File: src/rtl/act_lut_pkg.sv
// Shared activation-LUT parameters and loader state enumeration.
// With ACT_LUT_CHECKSUM_EN defined the CHECK state exists for the checksum beat.
package act_lut_pkg;

  localparam int DATA_W  = 8;
  localparam int ADDR_W  = 4;
  localparam int ENTRIES = 2 ** ADDR_W;

`ifdef ACT_LUT_CHECKSUM_EN
  typedef enum logic [1:0] {
    IDLE  = 2'd0,
    LOAD  = 2'd1,
    CHECK = 2'd2,
    DONE  = 2'd3
  } lut_state_t;
`else
  typedef enum logic [1:0] {
    IDLE  = 2'd0,
    LOAD  = 2'd1,
    DONE  = 2'd3
  } lut_state_t;
`endif

endpackage

File: src/rtl/act_lut_loader_if.sv
// Valid/ready load stream carrying table entries (and the optional checksum beat).
interface act_lut_loader_if #(
  parameter int DATA_W = act_lut_pkg::DATA_W
);
  logic                     in_valid;
  logic signed [DATA_W-1:0] in_data;
  logic                     in_ready;

  modport master (output in_valid, output in_data, input in_ready);
  modport slave  (input in_valid, input in_data, output in_ready);
endinterface

File: src/rtl/act_lut_regfile.sv
// ENTRIES x DATA_W table: one synchronous write port, two combinational reads, async clear.
module act_lut_regfile #(
  parameter int DATA_W = act_lut_pkg::DATA_W,
  parameter int ADDR_W = act_lut_pkg::ADDR_W
) (
  input  logic              clk,
  input  logic              rst,
  input  logic              we,
  input  logic [ADDR_W-1:0] waddr,
  input  logic [DATA_W-1:0] wdata,
  input  logic [ADDR_W-1:0] raddr_a,
  output logic [DATA_W-1:0] rdata_a,
  input  logic [ADDR_W-1:0] raddr_b,
  output logic [DATA_W-1:0] rdata_b
);

  logic [DATA_W-1:0] mem [2**ADDR_W];

  always_ff @(posedge clk or posedge rst) begin
    if (rst) begin
      for (int i = 0; i < 2**ADDR_W; i++) mem[i] <= '0;
    end else if (we) begin
      mem[waddr] <= wdata;
    end
  end

  assign rdata_a = mem[raddr_a];
  assign rdata_b = mem[raddr_b];

endmodule

File: src/rtl/act_lut_loader.sv
// Streams ENTRIES signed beats into the activation LUT and serves base/next lookups.
// Define ACT_LUT_CHECKSUM_EN to require a trailing mod-2**DATA_W checksum beat (adds load_err).
module act_lut_loader #(
  parameter int DATA_W = act_lut_pkg::DATA_W,
  parameter int ADDR_W = act_lut_pkg::ADDR_W
) (
  input  logic                     clk,
  input  logic                     rst,
  input  logic                     start,
  act_lut_loader_if.slave          ld,
  input  logic [ADDR_W-1:0]        address,
  output logic signed [DATA_W-1:0] base,
  output logic signed [DATA_W-1:0] next_data,
  output logic                     busy,
`ifdef ACT_LUT_CHECKSUM_EN
  output logic                     load_err,
`endif
  output logic                     table_valid
);
  import act_lut_pkg::*;

  lut_state_t        state, next_state;
  logic [ADDR_W-1:0] index;
  logic [ADDR_W-1:0] next_addr;
  logic [DATA_W-1:0] rd_base, rd_next;
  logic              accept;
  logic              last_entry;
  logic              wr_en;

  assign busy        = (state != IDLE) && (state != DONE);
  assign ld.in_ready = busy;
  assign accept      = ld.in_valid && ld.in_ready;
  assign last_entry  = &index;
  assign table_valid = (state == DONE);
  // start wins over a coincident beat, so the beat must not reach the table
  assign wr_en       = (state == LOAD) && accept && !start;

`ifdef ACT_LUT_CHECKSUM_EN
  logic [DATA_W-1:0] acc;
  logic              sum_ok;
  assign sum_ok = (ld.in_data == acc);
`endif

  always_comb begin
    next_state = state;
    case (state)
      IDLE: next_state = IDLE;
      LOAD: begin
        if (accept && last_entry) begin
`ifdef ACT_LUT_CHECKSUM_EN
          next_state = CHECK;
`else
          next_state = DONE;
`endif
        end
      end
`ifdef ACT_LUT_CHECKSUM_EN
      CHECK: if (accept) next_state = sum_ok ? DONE : IDLE;
`endif
      DONE:    next_state = DONE;
      default: next_state = IDLE;
    endcase
    if (start) next_state = LOAD;
  end

  always_ff @(posedge clk or posedge rst) begin
    if (rst) begin
      state <= IDLE;
      index <= '0;
    end else begin
      state <= next_state;
      if (start)      index <= '0;
      else if (wr_en) index <= index + ADDR_W'(1);
    end
  end

`ifdef ACT_LUT_CHECKSUM_EN
  always_ff @(posedge clk or posedge rst) begin
    if (rst) begin
      acc      <= '0;
      load_err <= 1'b0;
    end else if (start) begin
      acc      <= '0;
      load_err <= 1'b0;
    end else if (wr_en) begin
      acc <= acc + ld.in_data;
    end else if ((state == CHECK) && accept && !sum_ok) begin
      load_err <= 1'b1;
    end
  end
`endif

  // The last entry has no successor, so next_data repeats it.
  assign next_addr = last_addr(address) ? address : address + ADDR_W'(1);

  function automatic logic last_addr(input logic [ADDR_W-1:0] a);
    return &a;
  endfunction

  act_lut_regfile #(
    .DATA_W (DATA_W),
    .ADDR_W (ADDR_W)
  ) u_regfile (
    .clk     (clk),
    .rst     (rst),
    .we      (wr_en),
    .waddr   (index),
    .wdata   (ld.in_data),
    .raddr_a (address),
    .rdata_a (rd_base),
    .raddr_b (next_addr),
    .rdata_b (rd_next)
  );

  assign base      = table_valid ? rd_base : '0;
  assign next_data = table_valid ? rd_next : '0;

endmodule

File: src/flat_wrapper.sv
// flat-port wrapper written by rule: the top's interface ports become plain ports
module act_lut_loader_flat import act_lut_pkg::*;
#(
  parameter int DATA_W = act_lut_pkg::DATA_W,
  parameter int ADDR_W = act_lut_pkg::ADDR_W
)
  (clk, rst, start, address, base, next_data, busy, table_valid, ld_in_valid, ld_in_data, ld_in_ready);
  act_lut_loader_if #(.DATA_W(DATA_W)) ld_i ();
  input  logic clk;
  input  logic rst;
  input  logic start;
  input  logic [ADDR_W-1:0] address;
  output logic signed [DATA_W-1:0] base;
  output logic signed [DATA_W-1:0] next_data;
  output logic busy;
  output logic table_valid;
  input wire logic [$bits(ld_i.in_valid)-1:0] ld_in_valid;
  input wire logic [$bits(ld_i.in_data)-1:0] ld_in_data;
  output wire logic [$bits(ld_i.in_ready)-1:0] ld_in_ready;
  assign ld_i.in_valid = ld_in_valid;
  assign ld_i.in_data = ld_in_data;
  assign ld_in_ready = ld_i.in_ready;
  act_lut_loader #(.DATA_W(DATA_W), .ADDR_W(ADDR_W)) u_core (.clk(clk), .rst(rst), .start(start), .ld(ld_i), .address(address), .base(base), .next_data(next_data), .busy(busy), .table_valid(table_valid));
endmodule
File: config.mk
export PLATFORM = ihp-sg13g2
export DESIGN_NAME = act_lut_loader_flat
export DESIGN_NICKNAME = d
export VERILOG_FILES = /design/src/rtl/act_lut_pkg.sv /design/src/rtl/act_lut_loader_if.sv /design/src/rtl/act_lut_regfile.sv /design/src/rtl/act_lut_loader.sv /design/src/flat_wrapper.sv
export SDC_FILE = /design/constraint.sdc
export NUM_CORES = 1
export LEC_CHECK = 0
export BUFFER_PORTS_ARGS = -buffer_cell sg13g2_buf_2
export CORE_MARGIN = 24
export CORE_UTILIZATION = 63
export CTS_BUF_LIST = sg13g2_buf_4
export DETAILED_ROUTE_END_ITERATION = 8
export PLACE_DENSITY = 0.87
export SKIP_CTS_REPAIR_TIMING = 1
export SYNTH_ARGS = -nofsm -noshare
export SYNTH_HDL_FRONTEND = slang
export SYNTH_SLANG_ARGS = --single-unit
File: constraint.sdc
create_clock -name clk -period 2.75 [get_ports clk]
set_input_delay 0 -clock clk [delete_from_list [all_inputs] [get_ports clk]]
set_output_delay 0 -clock clk [all_outputs]
set_load 0.02 [all_outputs]
# Word level (Yosys, flattened, before mapping)
# Index checks and enable logic that the tools add are counted.
# totals
elab_cells	59
output_inout_bits	19
register_bits	134
input_bits	16
# op_classes
bitwise	3
addsub	2
n_lt_le_gt_ge	4
n_mux	17
n_reduce_logical	11
n_eq_ne	4
# ops
cell	count
$bwmux 128	1
$bmux 8 s4	2
$mux 8	7
$demux 8 s4	1
$ge 5x5->1 const B	3
$not 4->5	3
$mux 4	3
$add 4x1->4 const B	2
$reduce_and 4->1	2
$logic_and 1x1->1	6
$lt 5x1->1 const B	1
$mux 2	2
$pmux 2 s2	1
$reduce_bool 2->1	2
$ne 3x3->1 const B	1
$eq 2x1->1 const B	1
$eq 2x2->1 const B	1
$ne 2x2->1 const B	1
$logic_not 1->1	1

# Depth between registers and ports, before layout
# Gate-level depths: netlist (run 1).
# depth
word_depth	7
mapped_depth	9
depth_no_buf	6

# Cells and area by module
# A second synthesis (run 1) with hierarchy kept.
# hier_totals
cells_unflattened	521
hier_area_um2	13380.0
# by_module_without_submodules
mod	cells_per_inst	area_per_inst_um2	n_inst	seq_area_each_um2
act_lut_regfile	457	12547.2	1	6270.6
act_lut_loader	64	832.8	1	293.9

# Worst setup path after synthesis (run 1)
# OpenSTA, ideal clock, no wires.
# synth_path
path_kind	register -> register
from	reg u_core.state[1]
to	reg u_core.u_regfile.mem[16] (netlist bit)
path_buffers	2
synth_period_minus_slack_ns	1.110
setup_ns	0.122
t_required_ns	2.628
setup_slack_ns	1.640
arrival_time_ns	0.988
path_stages_with_launch	8
cell_sequence	dfrbpq_1 -> nor3_2 -> and2_1 -> buf_4 -> nand3_1 -> nor2_1 -> buf_8 -> mux2_1
# synth_between
elab_chain_len	5
word_cells_on_any_way	7
cone_classes	eq/ne (2); reduce/logical (5)
# synth_rtl
item	line_no	rtl
start, declared	act_lut_loader.sv:22	lut_state_t state, next_state;
start signal, assigned	act_lut_loader.sv:71	state <= next_state;
$ne 2x2->1 / $reduce_bool 2->1 (equally long branches)	act_lut_loader.sv:30	assign busy = (state != IDLE) && (state != DONE);
$logic_and 1x1->1	act_lut_loader.sv:30	
$logic_and 1x1->1	act_lut_loader.sv:32	assign accept = ld.in_valid && ld.in_ready;
$logic_and 1x1->1 (*) (2 in a row)	act_lut_loader.sv:36	assign wr_en = (state == LOAD) && accept && !start;
end signal, assigned by index	act_lut_regfile.sv:23	mem[waddr] <= wdata;
end, declared	act_lut_regfile.sv:17	logic [DATA_W-1:0] mem [2**ADDR_W];
# Every way passes the cells marked *; elsewhere a longest branch is shown, timed or not.
# A chain may end at the register's enable or synchronous reset.

# Final worst setup path (run 1)
# layout_path
from	reg u_core.state[0]
to	reg u_core.u_regfile.mem[63] (netlist bit)
# The elaborated chain is that of the path after synthesis.

==> results of run 1 <==
logic make-up after synthesis:
logic type      share of synthesized area [%]
mux                                      28.3
simple gates                             8.94
flops                                    47.6
compound gates                           8.72
buf+inv                                  5.88
xor+xnor                                0.526
area by class of cell:
| class | instances | area [µm²] |
|---|---|---|
| Clock buffer | 49 | 711 |
| Fill cell | 883 | 6430 |
| Timing Repair Buffer | 121 | 1030 |
| Sequential cell | 134 | 6560 |
| Multi-Input combinational cell | 459 | 6410 |
| Clock inverter | 6 | 32.7 |
| Inverter | 10 | 56.2 |
flip-flops by register name (all words and copies together) (netlist names):
register and flops:
u_core.u_regfile.mem 128, u_core.index 4, u_core.state 2
layout by cell type (no fill, tap or decap), types with 3 or more instances in the layout:
cell           instances
or2_1                  4
nand3_1               14
nand3b_1               7
mux2_1               158
buf_2                 35
inv_1                 15
a21oi_1               36
nor3_1                 5
nor2_2                 3
and2_1                22
buf_4                 49
dlygate4sd3_1         10
dfrbpq_1             134
mux4_1                23
a221oi_1              12
mux2_2                 8
nor2_1                43
buf_1                 76
nand2b_1               7
a22oi_1               12
nand2_1               30
xor2_1                 3
o21ai_1               57
metal layers:
layer	routed length (µm)	up-vias	track usage [%]
Metal1	-	2750	-
Metal2	14100	2766	24.1
Metal3	11900	243	14.5
Metal4	1290	0	0.298
Metal5	0	-	0
stage by stage:
stage | util [%] | setup WS, ns | hold slack, ns | instance area [µm²] | power, W
3_5_place_dp | 65.5 | 1.02 | 0.181 | 13900 | 0.00317
5_1_grt | 69.7 | 0.908 | 0.125 | 14800 | 0.00449
2_1_floorplan | - | 0.253 | 0.120 | 13800 | 0.00310
3_3_place_gp | 65.5 | 1.04 | 0.177 | 13900 | 0.00316
4_1_cts | 69.0 | 1.01 | -0.219 | 14600 | 0.00433
6_report | 69.7 | 1.02 | 0.163 | 14800 | 0.00435
power by group through the flow:
| stage | logic, W | clock network, W | registers (W) |
|---|---|---|---|
| 3_5_place_dp | 0.000343 | 0 | 0.00283 |
| 4_1_cts | 0.000345 | 0.00118 | 0.00280 |
| 5_1_grt | 0.000384 | 0.00130 | 0.00281 |
| 2_1_floorplan | 0.000272 | 0 | 0.00283 |
| 3_3_place_gp | 0.000330 | 0 | 0.00283 |
| 6_report | 0.000359 | 0.00119 | 0.00280 |
critical path, delay by kind of cell, from the launching register on:
kind          cells  cell delay [ns]
flops             1             0.26
mux               1             0.31
simple gates      3             1.05
worst max-delay path by stage:
stage                     from                  endpoint  cells past startpoint
2_1_floorplan              rst           u_core.index[0]                      1
3_3_place_gp   u_core.state[0]  u_core.u_regfile.mem[61]                      4
3_5_place_dp   u_core.state[0]  u_core.u_regfile.mem[61]                      4
4_1_cts        u_core.state[0]  u_core.u_regfile.mem[61]                      4
5_1_grt        u_core.state[0]  u_core.u_regfile.mem[61]                      4
6_report       u_core.state[0]  u_core.u_regfile.mem[63]                      4
==> qor.yml, run 1 <==
holdCritPathClass: "input port to register"
rsz0062_at_grt: "no"
synth_area_um2: 13800
rr_startpoint: "u_core.state[0]"
clk_latency_ns: 0.39
layout_min_cycle_time_ns: 1.73
cts-root-buf: "buf_4"
min_from: "start"
vias: 5759
ys_seq_area_share_pct: 47.6
fmax_mhz: 578
critical_path_arrival_ns: 1.99
grt_max_degree: 17
clock-sinks: 134
io_pins: 35
htreeDepth: 5
switching_share_pct: 17.5
dieArea_um2: 38400
cp_max_fo: 8
yosysMostFrequentCell: "mux2_1"
io_buffer_count: 34
crit_path_start_kind: "register"
p_leak_nw: 502
dp_hpwl_um: 20300
synthCells: 674
synth_area_leaders: "dfrbpq_1, mux2_1, mux4_1"
status: "finished, violations left"
layout-drive-gt1-share_pct: 13.1
irDropWorstVdd_mv: 3.62
area_growth_syn_to_layout_pct: 7.41
num_tap_cells: 0
syn-num-nets: 690
yosys-top-cells-count: "mux2_1, dfrbpq_1, o21ai_1, nor2_1, a21oi_1"
final_antenna_net_count: 0
synth_ff_type: "dfrbpq_1"
ys_types: 33
rrSetupSlack_ns: 1.02
avgSynthCellArea_um2: 20.5
critPathRequiredTime_ns: 3.00
grt_pass1_vias: 5849
worst_clock_skew_ns: 0.0146
holdPathStages: 3
cpPeakStageDelay_ns: 0.72
period_share_pct: 62.9
cp-end-kind: "register"
seq_power_share_pct: 64.4
drv_fanout: 1
fp.dieH_um: 196
grt_pass1_wl_um: 42100
start_util_pct: 64.9
drt-total-wl_um: 27300
globalplace.congestion: 0.524
die_w_um: 196
dr.pass1.iters: 5
rr_worst_depth: 4
slew-limit-headroom_pct: 64.6
route.detailed.wl_per_inst_um: 35.1
cts_tree: "built"
numCtsBuffers: 49
cts_buffer_depth: 3
crit_slowest_cell: "nor3_1"
tightestPinTransition_ns: 0.887
yosys_register_bits: 134
tns_ns: 0
max_cap_violations: 0
maxSlewViolCount: 0
clkSlewWorstSetupHoldPaths_ns: 0.04
worstPathCellList: "nor2b_1, nand3_1, nor3_1, mux2_1"
drc: 0
first_iter_violations: 444
clkPwrFrac_pct: 27.3
grt_usage_pct: 9.44
diodes: 0
internal_power_w: 0.00359
dp_cells: 714
overflow: 0
holdPathEnd: "u_core.index[0]"
p_per_area_nw_per_um2: 294
violations: "fanout limit"
yosysTopAreaCell: "dfrbpq_1"
power_frac_comb_pct: 8.3
setup_viol: 0
drt-vias-per-instance: 7.39
design.core.area_um2: 21200
fin_cells: 779
r2r_end: "u_core.u_regfile.mem[63]"
grt_antenna_before_repair: 0
synth_top_area_share_pct: 47.6
hold_viol: 0
yosysWarnings: 1
fin_nets: 791
power.switching_w: 0.000760
row_count: 38
criticalPathCategory: "register to register"
Note: power is estimated with default switching activity, not from simulation.
==> run 2, diff against run 1 <==
- clock period: 2.75 -> 1.7 ns (I/O delays scaled with it)
==> qor.yml, run 2 (synthesis gave the netlist of run 1 again) <==
metal3_length_um: 11600  # was 11900 µm
critPathRequiredTime_ns: 1.70  # was 3.00 ns
diodes: 0  # unchanged
cp-end-kind: "output port"  # was register
setup_viol: 0  # unchanged
overflow: 0  # unchanged
design.core.area_um2: 21200  # unchanged
cp_max_fo: 8  # unchanged
row_count: 38  # unchanged
cts_buffer_depth: 3  # unchanged
top_register: "u_core.u_regfile.mem"  # unchanged
grt_max_degree: 17  # unchanged
tightestPinTransition_ns: 0.457  # was 0.887 ns
area_growth_syn_to_layout_pct: 8.59  # was 7.41%
final_antenna_net_count: 0  # unchanged
holdCritPathClass: "input port to asynchronous set/reset pin"  # was input port to register
drv_fanout: 1  # unchanged
grt_pass1_wl_um: 42200  # was 42100 µm
dr.pass1.iters: 5  # unchanged
numCtsBuffers: 49  # unchanged
layout_min_cycle_time_ns: 1.54
place_area_um2: 14100  # was 13900 µm²
layout_commonest_cell: "mux2_1"  # unchanged
metal2_length_um: 13800  # was 14100 µm
worst_clock_skew_ns: 0.0110  # was 0.0146 ns
drc: 0  # unchanged
final_area_um2: 15000  # was 14800 µm²
mostFrequentLayoutCells: "mux2_1, dfrbpq_1, buf_1"  # unchanged
io_buffer_count: 34  # unchanged
p_per_area_nw_per_um2: 469  # was 294 nW/µm²
wl_metal4_um: 1790  # was 1290 µm
p_leak_nw: 494  # was 502 nW
rsz0062_at_grt: "no"  # unchanged
num_tap_cells: 0  # unchanged
cts-root-buf: "buf_4"  # unchanged
drt-vias-per-instance: 7.30  # was 7.39
globalplace.congestion: 0.517  # was 0.524
violations: "fanout limit"  # unchanged
grt_pass1_vias: 5766  # was 5849
status: "finished, violations left"  # unchanged
fin_nets: 809  # was 791
critical_path_arrival_ns: 1.54  # was 1.99 ns
vias: 5820  # was 5759
route.detailed.wl_per_inst_um: 34.2  # was 35.1 µm
clock-sinks: 134  # unchanged
tns_ns: 0  # unchanged
die_w_um: 196  # unchanged
hold_viol: 0  # unchanged
grt_usage_pct: 9.48  # was 9.44%
crit_path_start_kind: "register"  # unchanged
io_pins: 35  # unchanged
clk_latency_ns: 0.39  # about the same
criticalPathCategory: "register to output port"  # was register to register
period_share_pct: 90.6
nFillCells: 887  # was 883
holdWs_ns: 0.0573  # was 0.163 ns
slew-limit-headroom_pct: 81.8  # was 64.6%
start_util_pct: 64.9  # unchanged
largest_reg_flops: 128  # unchanged
irDropWorstVdd_mv: 6.60  # was 3.62 mV
fmax_mhz: 649
top_regs: "u_core.u_regfile.mem x128, u_core.index x4, u_core.state x2"  # unchanged
max_cap_violations: 0  # unchanged
cts_tree: "built"  # unchanged
fp.dieH_um: 196  # unchanged
maxSlewViolCount: 0  # unchanged
drt-total-wl_um: 27200  # was 27300 µm
first_iter_violations: 429  # was 444
layout-drive-gt1-share_pct: 14.1  # was 13.1%
dieArea_um2: 38400  # unchanged
grt_antenna_before_repair: 0  # unchanged
htreeDepth: 5  # unchanged
clkSlewWorstSetupHoldPaths_ns: 0.04  # about the same
dp_hpwl_um: 20800  # was 20300 µm
-- run 2: changes by cell type in the layout (fill, tap and decap cells not counted), sizes merged --
cell,delta
buf,+18
-- run 2: cell type report --
| cell class | instances | area (µm²) | share of cell area, % |
|---|---|---|---|
| flip-flops and latches | 134 | 6560 | 43.8 |
| multi-input cells | 459 | 6410 | 42.8 |
| repair buffers | 139 | 1190 | 7.97 |
| clock buffers | 49 | 711 | 4.75 |
| inverters | 10 | 58.1 | 0.388 |
| clock inverters | 6 | 32.7 | 0.218 |
-- run 2: layer usage --
layer | GRT usage, % | vias up | share of wire, %
Metal2 | 24.1 | 2745 | 51
Metal4 | 0.493 | 2 | 6.6
Metal3 | 14.5 | 282 | 43
Metal1 | - | 2791 | -
Metal5 | 0 | - | 0.037
-- run 2: power breakdown --
group	switching, W	internal [W]
sequential	0.0000725	0.00446
combinational	0.000305	0.000289
clock	0.000839	0.00106
total	0.00122	0.00581
-- run 2: final timing paths --
path,from,endpoint,slack [ns],cells past startpoint
min,rst,u_core.u_regfile.mem[88],0.06,3
max reg2reg,u_core.state[1],u_core.u_regfile.mem[29],0.25,5
max,u_core.state[0],next_data[7],0.16,5
max in group asynchronous,rst,u_core.u_regfile.mem[43],1.18,5
min in group clk,start,u_core.index[2],0.16,3
min reg2reg,u_core.u_regfile.mem[7],u_core.u_regfile.mem[7],0.32,1
-- run 2: worst max-delay path, cell delays in order, from the launching register on --
cell and delay (ns):
dfrbpq_1 0.25, nand2_1 0.16, nor2_1 0.35, nand3_1 0.15
o21ai_1 0.10, buf_2 0.15
-- run 2: through the flow --
stage	instances	power (W)	setup WS, ns	utilization [%]
2_1_floorplan	674	0.00500	0.321	-
3_3_place_gp	732	0.00512	0.338	66.2
3_5_place_dp	732	0.00515	0.259	66.2
4_1_cts	787	0.00700	0.165	69.7
5_1_grt	797	0.00724	0.0237	70.5
6_report	797	0.00703	0.159	70.5
